[src/rtl/vga_capture.sv]
// vga_capture: rebuilds pixel coordinates from a same-clock VGA stream and
// measures the active-area geometry. It declares lock once the geometry is
// stable and produces a 16-bit signature of each frame's active pixels.
// Optional feature macro: VGA_CAPTURE_CHANGE_EN builds a previous-signature
// register and drives sig_changed. Without it, sig_changed is tied to 0.
// sig_valid is a one-cycle strobe with no backpressure. frame_sig,
// h_active, v_active, sig_changed and locked are all new on that cycle and
// hold until the next strobe.
module vga_capture #(
    parameter int SYNC_ACTIVE_HIGH = 1,
    parameter int LOCK_FRAMES      = 2
) (
    input  logic        clk,
    input  logic        rst_n,
    input  logic        hsync,
    input  logic        vsync,
    input  logic        blank,
    input  logic [5:0]  colour,
    output logic [9:0]  x_pos,
    output logic [9:0]  y_pos,
    output logic        pixel_valid,
    output logic [15:0] frame_sig,
    output logic [9:0]  h_active,
    output logic [9:0]  v_active,
    output logic        sig_valid,
    output logic        locked,
    output logic        sig_changed,
    output logic [1:0]  dbg_lock_state
);

    localparam logic [1:0] S_SEARCH = 2'd0;
    localparam logic [1:0] S_CHECK  = 2'd1;
    localparam logic [1:0] S_LOCKED = 2'd2;
    localparam logic [9:0] CNT_MAX  = 10'h3FF;
    localparam logic [7:0] LOCK_LAST = 8'(LOCK_FRAMES - 1);

    function automatic logic [15:0] sig_step(input logic [15:0] s, input logic [5:0] c);
        return ({s[14:0], 1'b0} ^ (s[15] ? 16'h1021 : 16'h0000)) ^ {10'b0, c};
    endfunction

    function automatic logic [9:0] sat_inc(input logic [9:0] v);
        return (v == CNT_MAX) ? CNT_MAX : v + 10'd1;
    endfunction

    // sync levels normalised so that 1 always means "in the pulse"
    logic w_hs_act, w_vs_act, w_hs_edge, w_vs_edge, w_pix;
    logic r_hs_q, r_vs_q;

    logic [9:0]  r_x_cnt, r_y_cnt, r_line_len;
    logic [15:0] r_sig;
    logic        r_started;

    logic        w_line_close, w_close;
    logic [9:0]  w_x_base, w_y_closed, w_y_base, w_len_closed;
    logic [15:0] w_sig_base;

    logic [9:0]  r_x_pos, r_y_pos;
    logic        r_pixel_valid;
    logic [15:0] r_frame_sig;
    logic [9:0]  r_h_active, r_v_active;
    logic        r_sig_valid;

    logic [1:0]  r_state, w_state_next;
    logic [9:0]  r_cand_h, r_cand_v;
    logic [7:0]  r_match_cnt;
    logic        w_geom_nz, w_geom_eq, w_lock_reach;

    assign w_hs_act  = (SYNC_ACTIVE_HIGH != 0) ? hsync : ~hsync;
    assign w_vs_act  = (SYNC_ACTIVE_HIGH != 0) ? vsync : ~vsync;
    assign w_hs_edge = w_hs_act & ~r_hs_q;
    assign w_vs_edge = w_vs_act & ~r_vs_q;
    assign w_pix     = ~blank;

    // Line close happens before frame close, so a coincident vsync edge
    // reports the geometry that includes the line ending on this cycle.
    assign w_line_close = w_hs_edge & (r_x_cnt != 10'd0);
    assign w_y_closed   = w_line_close ? sat_inc(r_y_cnt) : r_y_cnt;
    assign w_len_closed = w_line_close ? r_x_cnt : r_line_len;
    assign w_x_base     = w_hs_edge ? 10'd0 : r_x_cnt;
    assign w_y_base     = w_vs_edge ? 10'd0 : w_y_closed;
    assign w_sig_base   = w_vs_edge ? 16'hFFFF : r_sig;
    assign w_close      = w_vs_edge & r_started;

    assign w_geom_nz    = (w_len_closed != 10'd0) && (w_y_closed != 10'd0);
    assign w_geom_eq    = (w_len_closed == r_cand_h) && (w_y_closed == r_cand_v);
    assign w_lock_reach = ((r_match_cnt + 8'd1) >= LOCK_LAST);

    // one-cycle delay of the sync levels for edge detection
    always_ff @(posedge clk) begin
        if (!rst_n) begin
            r_hs_q <= 1'b0;
            r_vs_q <= 1'b0;
        end else begin
            r_hs_q <= w_hs_act;
            r_vs_q <= w_vs_act;
        end
    end

    // pixel/line counters and running signature
    always_ff @(posedge clk) begin
        if (!rst_n) begin
            r_x_cnt    <= 10'd0;
            r_y_cnt    <= 10'd0;
            r_line_len <= 10'd0;
            r_sig      <= 16'hFFFF;
            r_started  <= 1'b0;
        end else begin
            r_x_cnt    <= w_pix ? sat_inc(w_x_base) : w_x_base;
            r_y_cnt    <= w_y_base;
            r_line_len <= w_vs_edge ? 10'd0 : w_len_closed;
            r_sig      <= w_pix ? sig_step(w_sig_base, colour) : w_sig_base;
            r_started  <= r_started | w_vs_edge;
        end
    end

    // registered pixel coordinates, gated until the first vsync edge
    always_ff @(posedge clk) begin
        if (!rst_n) begin
            r_x_pos       <= 10'd0;
            r_y_pos       <= 10'd0;
            r_pixel_valid <= 1'b0;
        end else begin
            r_pixel_valid <= (r_started | w_vs_edge) & w_pix;
            if (w_pix) begin
                r_x_pos <= w_x_base;
                r_y_pos <= w_y_base;
            end
        end
    end

    // frame close: latch signature and geometry, pulse the strobe
    always_ff @(posedge clk) begin
        if (!rst_n) begin
            r_frame_sig <= 16'h0000;
            r_h_active  <= 10'd0;
            r_v_active  <= 10'd0;
            r_sig_valid <= 1'b0;
        end else begin
            r_sig_valid <= w_close;
            if (w_close) begin
                r_frame_sig <= r_sig;
                r_h_active  <= w_len_closed;
                r_v_active  <= w_y_closed;
            end
        end
    end

    // lock FSM state register
    always_ff @(posedge clk) begin
        if (!rst_n) r_state <= S_SEARCH;
        else        r_state <= w_state_next;
    end

    // lock FSM next state, evaluated only at frame close
    always_comb begin
        w_state_next = r_state;
        if (w_close) begin
            case (r_state)
                S_SEARCH: if (w_geom_nz) w_state_next = S_CHECK;
                S_CHECK:  if (w_geom_nz && w_geom_eq && w_lock_reach) w_state_next = S_LOCKED;
                S_LOCKED: if (!(w_geom_nz && w_geom_eq)) w_state_next = S_SEARCH;
                default:  w_state_next = S_SEARCH;
            endcase
        end
    end

    // lock FSM outputs
    always_comb begin
        locked         = (r_state == S_LOCKED);
        dbg_lock_state = r_state;
    end

    // candidate geometry and match counter for the lock FSM
    always_ff @(posedge clk) begin
        if (!rst_n) begin
            r_cand_h    <= 10'd0;
            r_cand_v    <= 10'd0;
            r_match_cnt <= 8'd0;
        end else if (w_close) begin
            case (r_state)
                S_SEARCH: begin
                    if (w_geom_nz) begin
                        r_cand_h    <= w_len_closed;
                        r_cand_v    <= w_y_closed;
                        r_match_cnt <= 8'd0;
                    end
                end
                S_CHECK: begin
                    if (w_geom_nz && w_geom_eq) begin
                        r_match_cnt <= r_match_cnt + 8'd1;
                    end else begin
                        r_cand_h    <= w_len_closed;
                        r_cand_v    <= w_y_closed;
                        r_match_cnt <= 8'd0;
                    end
                end
                default: r_match_cnt <= 8'd0;
            endcase
        end
    end

`ifdef VGA_CAPTURE_CHANGE_EN
    logic [15:0] r_prev_sig;
    logic        r_have_prev;
    logic        r_sig_changed;

    // compare each new signature with the previous one; the first is always "changed"
    always_ff @(posedge clk) begin
        if (!rst_n) begin
            r_prev_sig    <= 16'h0000;
            r_have_prev   <= 1'b0;
            r_sig_changed <= 1'b0;
        end else begin
            r_sig_changed <= w_close & (~r_have_prev | (r_sig != r_prev_sig));
            if (w_close) begin
                r_prev_sig  <= r_sig;
                r_have_prev <= 1'b1;
            end
        end
    end

    assign sig_changed = r_sig_changed;
`else
    assign sig_changed = 1'b0;
`endif

    assign x_pos       = r_x_pos;
    assign y_pos       = r_y_pos;
    assign pixel_valid = r_pixel_valid;
    assign frame_sig   = r_frame_sig;
    assign h_active    = r_h_active;
    assign v_active    = r_v_active;
    assign sig_valid   = r_sig_valid;

endmodule

[config.mk]
export PLATFORM = ihp-sg13g2
export DESIGN_NAME = vga_capture
export DESIGN_NICKNAME = d
export VERILOG_FILES = /design/src/rtl/vga_capture.sv
export SDC_FILE = /design/constraint.sdc
export NUM_CORES = 1
export LEC_CHECK = 0
export BUFFER_PORTS_ARGS = -buffer_cell sg13g2_buf_2
export CORE_ASPECT_RATIO = 1.1
export CORE_MARGIN = 20
export CORE_UTILIZATION = 60
export DETAILED_ROUTE_END_ITERATION = 12
export PLACE_DENSITY_LB_ADDON = 0.12
export REMOVE_ABC_BUFFERS = 1
export SLEW_MARGIN = 0
export SYNTH_ARGS = -nofsm -noshare
export SYNTH_HDL_FRONTEND = slang
export SYNTH_SLANG_ARGS = --single-unit
[constraint.sdc]
create_clock -name clk -period 2.22 [get_ports clk]
set_input_delay 0.222 -clock clk [delete_from_list [all_inputs] [get_ports clk]]
set_output_delay 0.222 -clock clk [all_outputs]
set_load 0.02 [all_outputs]
After elaboration in Yosys (flattened, before gate mapping) --
Index checks and enable logic that the tools add are counted.
Word-level totals: register bits after elaboration 137, input bits 11, logic and storage cells 80, output and inout port bits 62
Cells by class: multiplexer cells 23, bitwise gates (word level) 12, reduce and logical (&&, ||, !) cells 13, add/sub/neg operators 3, eq/ne operators 10, magnitude comparators 1
Operators by type and width (count):
- 10-bit 2-to-1 mux | 11
- 10-bit one-hot mux with 2 select lines | 2
- 16-bit 2-to-1 mux | 2
- 10-bit nonzero test | 3
- 10-bit by 1-bit adder with 10-bit output, second input constant | 2
- 10-bit equality test | 2
- 10-bit equality test, second input constant | 2
- 8-bit 2-to-1 mux | 2
- 8-bit one-hot mux with 2 select lines | 1
- 16-bit by 13-bit XOR with 16-bit output | 1
- 16-bit by 6-bit XOR with 16-bit output | 1
- 13-bit 2-to-1 mux | 1
- 8-bit by 1-bit adder with 8-bit output, second input constant | 1
- 8-bit by 1-bit greater-or-equal comparator with 1-bit output, second input constant | 1
- 2-bit inequality test, second input constant | 4
- 4-bit AND reduction | 2
- 2-bit 2-to-1 mux | 3
- 2-bit one-hot mux with 3 select lines | 1
- 1-bit bitwise AND | 5
- 1-bit logical AND | 4
- 1-bit inverter | 4
- 2-bit by 1-bit equality test with 1-bit output, second input constant | 1
- 2-bit equality test, second input constant | 1
- 2-bit logical NOT | 1
- other kinds (4) | 4

Longest topological paths before layout --
Gate-level depths: netlist (run 1).
word-level depth 10, depth in mapped cells 14, mapped depth without buffers 8

Least setup slack after synthesis (run 1) --
Ideal clock, no wire load.
path kind flip-flop to flip-flop, from reg r_x_cnt[0], to reg r_cand_h[6], setup slack 233 ps, arrival time 1865 ps, cell stages (with the launch flop) 13, buffers on the path 4, clock period less this slack 1987 ps, required time 2098 ps, path through dfrbpq_1 buf_8 or4_1 buf_4 or4_1 buf_8 a21oi_2 xor2_1 nand4_1 nor4_2 a21o_1 buf_4 mux2_1
On the way: cells in the longest elaborated chain, start to end 8
RTL lines:
- from (decl) | RTL line 49 | logic [9:0] r_x_cnt, r_y_cnt, r_line_len;
- from (signal assigned) | RTL line 108 | r_x_cnt <= w_pix ? sat_inc(w_x_base) : w_x_base;
- 10-bit nonzero test | RTL line 76 | assign w_line_close = w_hs_edge & (r_x_cnt != 10'd0);
- 1-bit bitwise AND | RTL line 76
- 10-bit 2-to-1 mux, on equally long branches | RTL line 78, 77
- 10-bit equality test / 10-bit nonzero test (equally long branches) | RTL line 85, 84
- 1-bit logical AND, on equally long branches | RTL line 85, 84
- 1-bit logical AND | RTL line 189 | if (w_geom_nz && w_geom_eq) begin
- 2-bit inequality test (no line)
- 4-bit AND reduction (no line)
- to (signal assigned) | RTL line 183 | r_cand_h <= w_len_closed;
- to (signal assigned) | RTL line 192 | r_cand_h <= w_len_closed;
- to (decl) | RTL line 64 | logic [9:0] r_cand_h, r_cand_v;
Several ways; a longest one is shown, not always the timed one. The select of a mux whose other input is x is not followed. A chain may end at the register's enable or synchronous reset.

Final worst setup path (run 1) --
from reg r_x_cnt[2], to reg r_match_cnt[4]
On the way: cells in the longest elaborated chain, start to end 8
RTL lines:
- 10-bit nonzero test | RTL line 76
- 1-bit bitwise AND | RTL line 76
- 10-bit 2-to-1 mux, on equally long branches | RTL line 78, 77
- 10-bit equality test / 10-bit nonzero test (equally long branches) | RTL line 85, 84
- 1-bit logical AND, on equally long branches | RTL line 85, 84
- 1-bit logical AND | RTL line 189
- 8-bit 2-to-1 mux | RTL line 189
- 8-bit one-hot mux with 2 select lines | RTL line 180 | case (r_state)
- to (signal assigned) | RTL line 190 | r_match_cnt <= r_match_cnt + 8'd1;
- to (decl) | RTL line 65 | logic [7:0] r_match_cnt;
Several ways; a longest one is shown, not always the timed one.

==> results.md, run 1 <==
* Status: finished with violations
* Failing checks: fanout limit
* H-tree depth at 5
* Largest area contributor in the netlist: dfrbpq_1
* Total CTS buffers at 49
* R2R Setup Slk at 0.11 ns
* Placement Cell Area at between 15,000 and 20,000 um^2
* Static Leakage at 0.4384 uW
* Top Ports at 73
* Top_reg_cell synth: dfrbpq_1
* CP endpoint: r_match_cnt[4]
* CP startpoint: r_x_cnt[2]
* Worst R2R Start: r_x_cnt[2]
* Dpl hpwl at between 20 and 25 mm
* Worst hold slack at 0.1337 ns
* Mapped cell area at between 10,000 and 15,000 um^2
* Final Power at between 6000 and 7000 uW
* PwrDens at 396.5 nW/um^2
* CP required at about 2.5 ns
* Maxcap violations at 0
* Largest net degree at the start of global routing at 17
* Root Buffer: buf_8
* Total global routing overflow at 0
* Fmax at 0.4746 GHz
* DRT Wirelength at ~27 mm
* Clock Latency Late Sink at 0.37 ns
* Final setup TNS at 0 ns
* Kind of critical path: reg -> reg
* # rows at 41
* Final instance area at 16,860 um^2
* Hold Crit Class: in -> reg
* DR pass1 iterations at 5
* Core Area at between 20,000 and 25,000 um^2
* DR DRC count at 0
* Gr usage total at 9.863%
* Max-fanout violation count at 1
* Slew HR at 85.14%
* Iteration-0 DRC Markers at 297
* Die ar. at 36,310 um^2
* Critical Path AT at 2.35 ns
* Fraction of layout cells with a size suffix above 1 at around 13%
* Seq/Total Area, Yosys at 49.38%
* Cells after synthesis at 860
* Syn_area_per_cell at 15.80 um^2
* Final Critical Period at 2.107 ns
* # setup viols final at 0
* Reg clk slew, reported paths at roughly 0.03 ns
* GP Congestion at 0.5184
* Total number of vias at between 6,000 and 7,000
* Nature of the critical path endpoint: register
* #FFs+latches synth at 137
* Vias in the first global route at 6,507
* Cells after DPL at 1,093
* ANT cells at 0
* Layout Skew at 0.01687 ns
* FF-to-FF End: r_match_cnt[4]
* Initial Util at 61.31%
* Top cell type's share of synthesized area at between 40% and 50%
* Antenna violations before repair at 0
* Sink Count at 137
* Fin. Hold Viols at 0
* Non-filler instance count after layout at around 1,200
* Least-Margin Pin Slew at approximately 0.37 ns
* VDD IR-drop max at 5266 uV
* Max-slew violation count at 0
* Routed WL per cell at around 23 um
* I/O Buffers at 71
* Final-stage net count at 1,161
* Die height at 197.9 um
* CTS tree: built
* Die width at about 180 um
* R2R cell count at 11
* Netlist cell types at 35
* Setup crit start kind: register
* YS warnings at 1
* Fin crit share at between 90% and 100%
* Top cells by area, synth: dfrbpq_1 49%, nor2_1 7.8%, nand2_1 4.5%
* DRT antenna net count at 0
* Critical Path Fanout Max at 7
* Tap cells at 0
* Clk buf depth at 3
* DR vias/cell at 5.671
* Area delta synth->final at 24.06%
* First-pass GRT wire length at between 40 and 50 mm
[worst max-delay path, stage by stage (launching register included)]
cell,delay [ns]
dfrbpq_1,0.20
or4_1,0.25
nor4_2,0.24
buf_2,0.16
a21oi_1,0.09
xor2_1,0.09
nand4_1,0.22
buf_1,0.14
nor4_2,0.22
buf_2,0.17
nand4_1,0.13
nand3_1,0.07
[logic make-up after synthesis]
logic type,after synthesis,share of synthesized area [%]
DFF,137,49.38
and+or+nand+nor,426,26.97
other,2,0.1068
muxes,29,3.978
buffers and inverters,102,6.849
xor gates and xnor gates,24,2.563
AOI/OAI and AO/OA,140,10.15
[per-layer routing]
layer / wire length, um / global-route usage (%)
Metal3: 11270 / 14.82
Metal2: 14340 / 25.66
Metal5: 31 / 0
Metal4: 995 / 0.2482
[Yosys cell counts, drive strengths merged, types with 22 or more instances]
cell,number
inv,23
dfrbpq,137
mux2,29
buf,79
nand4,22
nor2,146
and2,35
nand3,35
a21oi,70
o21ai,38
nand2,85
[power by group]
part           internal (uW)  total, uW  switching (uW)
logic                   84.6        268             184
clock network           2140       3050             907
registers               3350       3370            13.0
[cell type report]
type / count / area [um^2]
timing repair buffer: 182 / 1510
sequential: 137 / 6711
inverter: 23 / 125.2
tie: 138 / 1002
clock buffer: 49 / 1504
multi-input combinational: 619 / 5960
clock inverter: 9 / 48.99
fill: 992 / 5307
[layout by cell type (no fill, tap or decap), drive strengths merged, types with 6 or more instances in the layout]
cell	instances
and3	8
nand4	22
nand2	85
inv	32
nor3	15
o21ai	38
a22oi	20
a21oi	70
or2	9
mux2	29
a221oi	8
nor4	21
nand2b	21
nor2	146
and4	6
dfrbpq	137
xor2	9
and2	35
tiehi	137
xnor2	15
nand3	35
buf	229
nor2b	12
[stage by stage]
step	setup WS, ns	utilization (%)
floorplan	-0.1431	-
global placement	0.1071	68.63
detailed placement	0.06373	68.63
CTS	0.03310	75.63
global route	-0.02611	76.06
finish	0.1131	76.06
[repair_timing]
| action | CTS | global route |
|---|---|---|
| setup endpoints to repair | 0 | 23 |
| hold buffers | 0 | 2 |
| hold endpoints to repair | 0 | 2 |
| setup buffers | 0 | 4 |
| resized for setup | 0 | 6 |
[state kept, by name, summed over array words and instances (netlist names), 8 cells and up]
name	flops
frame_sig	16
r_x_cnt	10
r_match_cnt	8
h_active	10
r_line_len	10
r_y_cnt	10
v_active	10
r_cand_v	10
r_cand_h	10
r_sig	16
y_pos	10
x_pos	10
[worst min-delay path by stage]
stage	startpoint	end	slack (ns)	cells past startpoint
CTS	vsync	r_vs_q	0.0006	2
floorplan	r_sig[0]	frame_sig[0]	0.27	2
global route	colour[5]	r_sig[5]	0.10	4
global placement	r_sig[1]	frame_sig[1]	0.28	2
finish	colour[5]	r_sig[5]	0.13	4
detailed placement	frame_sig[13]	frame_sig[13]	0.29	2
Power figures use the tool's default switching activity.
==> run 2, diff against run 1 <==
--- a/config.mk
+++ b/config.mk
@@ -8,7 +8,7 @@
 export BUFFER_PORTS_ARGS = -buffer_cell sg13g2_buf_2
 export CORE_ASPECT_RATIO = 1.1
 export CORE_MARGIN = 20
-export CORE_UTILIZATION = 60
+export CORE_UTILIZATION = 30
 export DETAILED_ROUTE_END_ITERATION = 12
 export PLACE_DENSITY_LB_ADDON = 0.12
 export REMOVE_ABC_BUFFERS = 1
==> run 2 against run 1 <==
The run still ends with fanout limit unresolved. Maximum frequency rose by 1.2%. Critical path depth unchanged. Hold slack got worse by 0.054 ns. Critical path type unchanged. Largest power group unchanged. Non-clock buffer count up 18.
==> results.md, run 2 (synthesis results as in run 1) <==
* Hold Crit Class: in -> reg
* Commonest cells after routing, fill and taps aside: 145 x nor2_1, 137 x dfrbpq_1, 137 x tiehi, 110 x buf_1, 85 x nand2_1
* Final Critical Period at 2.082 ns (-0.02444 ns)
* Non-filler instance count after layout at 1,175 (+1.6%)
* Least-Margin Pin Slew at 0.3502 ns (-0.02236 ns)
* Area of the multi-input gates at 6006 um^2 (+0.76%)
* Pre-CTS setup slack at 0.01434 ns (-0.04939 ns)
* Max-fanout violation count at 1 (unchanged)
* Clock Latency Late Sink at 0.39 ns (+0.02 ns)
* Sink Count at 137 (unchanged)
* ANT cells at 0 (unchanged)
* Gr usage total at 6.283% (-3.6 points)
* Total CTS buffers at 49 (unchanged)
* Nature of the critical path endpoint: register
* Antenna violations before repair at 0 (unchanged)
* Final Power at 6721 uW (+0.53%)
* Dpl hpwl at 22.88 mm (+12%)
* # setup viols final at 0 (unchanged)
* Die width at 242.9 um (+32%)
* Initial Util at 30.61% (-31 points)
* Routed Metal2 length at 15.40 mm (+7.4%)
* CP required at 2.47 ns (about the same)
* Maxcap violations at 0 (unchanged)
* Area delta synth->final at 25.58%
* Layout Skew at 0.02294 ns (+0.006070 ns)
* DR DRC count at 0 (unchanged)
* Top Metal Used: Metal4
* Reg clk slew, reported paths at 0.03 ns (about the same)
* Clk buf depth at 3 (unchanged)
* Final-stage net count at 1,179 (+1.6%)
* R2R Setup Slk at 0.14 ns (+0.02 ns)
* Routed WL per cell at 25.29 um (+9.8%)
* Fraction of layout cells with a size suffix above 1 at 13.79% (+1.0 points)
* DRT Wirelength at 29.71 mm (+12%)
* PwrDens at 393.8 nW/um^2 (-0.69%)
* Total number of vias at 6,430 (-2.0%)
* Metal3 WL at 13.94 mm (+24%)
* DRT antenna net count at 0 (unchanged)
* Vias in the first global route at 6,775 (+4.1%)
* Cells after DPL at 1,099 (+0.55%)
* GP Congestion at 0.5017 (-3.2%)
* Commonest non-fill, non-tap cell in the layout: nor2_1
* Largest net degree at the start of global routing at 17 (unchanged)
* Max-slew violation count at 0 (unchanged)
* DR pass1 iterations at 4 (-1)
* Critical Path AT at 2.33 ns (-0.02 ns)
* Final WS setup at 0.1375 ns (+0.02444 ns)
* Fmax at 0.4802 GHz (+1.2%)
* Slew HR at 86.03% (+0.89 points)
* CTS tree: built
* Static Leakage at 1.784 uW (+310%)
* Die ar. at 63,950 um^2 (+76%)
* Failing checks: fanout limit
* Total global routing overflow at 0 (unchanged)
* FF/Latch Area at 6711 um^2 (unchanged)
* DR vias/cell at 5.472 (-3.5%)
* Setup crit start kind: register
* Fin. Hold Viols at 0 (unchanged)
* Root Buffer: buf_8
* Die height at 263.2 um (+33%)
* CP endpoint: r_cand_h[7]
* H-tree depth at 5 (unchanged)
* Worst R2R Start: r_x_cnt[3]
* Kind of critical path: reg -> reg
* I/O Buffers at 71 (unchanged)
* Top Ports at 73 (unchanged)
* DR WL Metal4 at 367 um (-63%)
* First-pass GRT wire length at 45.95 mm (+10%)
* Status: finished with violations
* VDD IR-drop max at 7063 uV (+34%)
* Core Area at 44,410 um^2 (+100%)
* CP startpoint: r_x_cnt[3]
* Worst hold slack at 0.07941 ns (-0.05430 ns)
* Final setup TNS at 0 ns (unchanged)
* # rows at 58 (+41%)
* Fin crit share at 93.80% (-1.1 points)
* FF-to-FF End: r_cand_h[7]
* Layout fillers at 2,876 (+190%)
* Critical Path Fanout Max at 7 (unchanged)
* Tap cells at 0 (unchanged)
* R2R cell count at 11 (unchanged)
* Iteration-0 DRC Markers at 165 (-44%)
-- run 2: changes by cell type in the layout (fill, tap and decap cells not counted), moves of 3 or more --
| cell | change |
|---|---|
| buf_4 | +3 |
| nor4_1 | -3 |
| buf_2 | +5 |
| buf_1 | +10 |
| nor4_2 | +3 |
-- run 2: layout make-up --
cell class / instances / share of cell area (%)
multi-input combinational: 619 / 35.19
clock inverter: 9 / 0.2870
clock buffer: 49 / 8.813
sequential: 137 / 39.32
tie: 138 / 5.868
timing repair buffer: 200 / 9.791
inverter: 23 / 0.7335
-- run 2: worst max-delay path, stage by stage (launching register included) --
cell and delay (ns):
dfrbpq_1 0.18, or4_1 0.25, or4_1 0.27, buf_8 0.12, buf_1 0.09, a21oi_1 0.15, nor3_1 0.08, nand3b_1 0.19
nor4_2 0.19, a21o_1 0.17, buf_2 0.12, mux2_1 0.16
-- run 2: through the flow --
step / utilization (%) / instance area, um^2
2_1_floorplan: - / 13770
3_3_place_gp: 34.37 / 15260
3_5_place_dp: 34.37 / 15260
4_1_cts: 37.91 / 16830
5_1_grt: 38.43 / 17070
6_report: 38.43 / 17070
-- run 2: worst min-delay path by stage --
stage	depth (start not counted)	slack, ns	from	end
after global placement	2	0.29	r_sig[1]	frame_sig[1]
after CTS	2	0.04	hsync	r_hs_q
after global routing	2	0.08	rst_n	r_sig[12]
final	3	0.08	blank	x_pos[9]
after floorplan	2	0.27	r_sig[0]	frame_sig[0]
after detailed placement	2	0.29	r_sig[1]	frame_sig[1]
-- run 2: power by group --
group	internal, uW	switching, uW
combinational	90.1	186
clock	2150	932
sequential	3350	12.3
-- run 2: layer usage --
layer / vias up / global-route usage, %
Metal5: - / 0
Metal4: 0 / 0
Metal3: 67 / 10.84
Metal2: 2844 / 14.65
Metal1: 3519 / -
-- run 2: what timing repair did --
action | in CTS | in global routing
resized for setup | 0 | 17
setup buffers | 0 | 16
hold buffers | 1 | 1
hold endpoints to repair | 1 | 1
endpoints found under the setup margin | 0 | 29
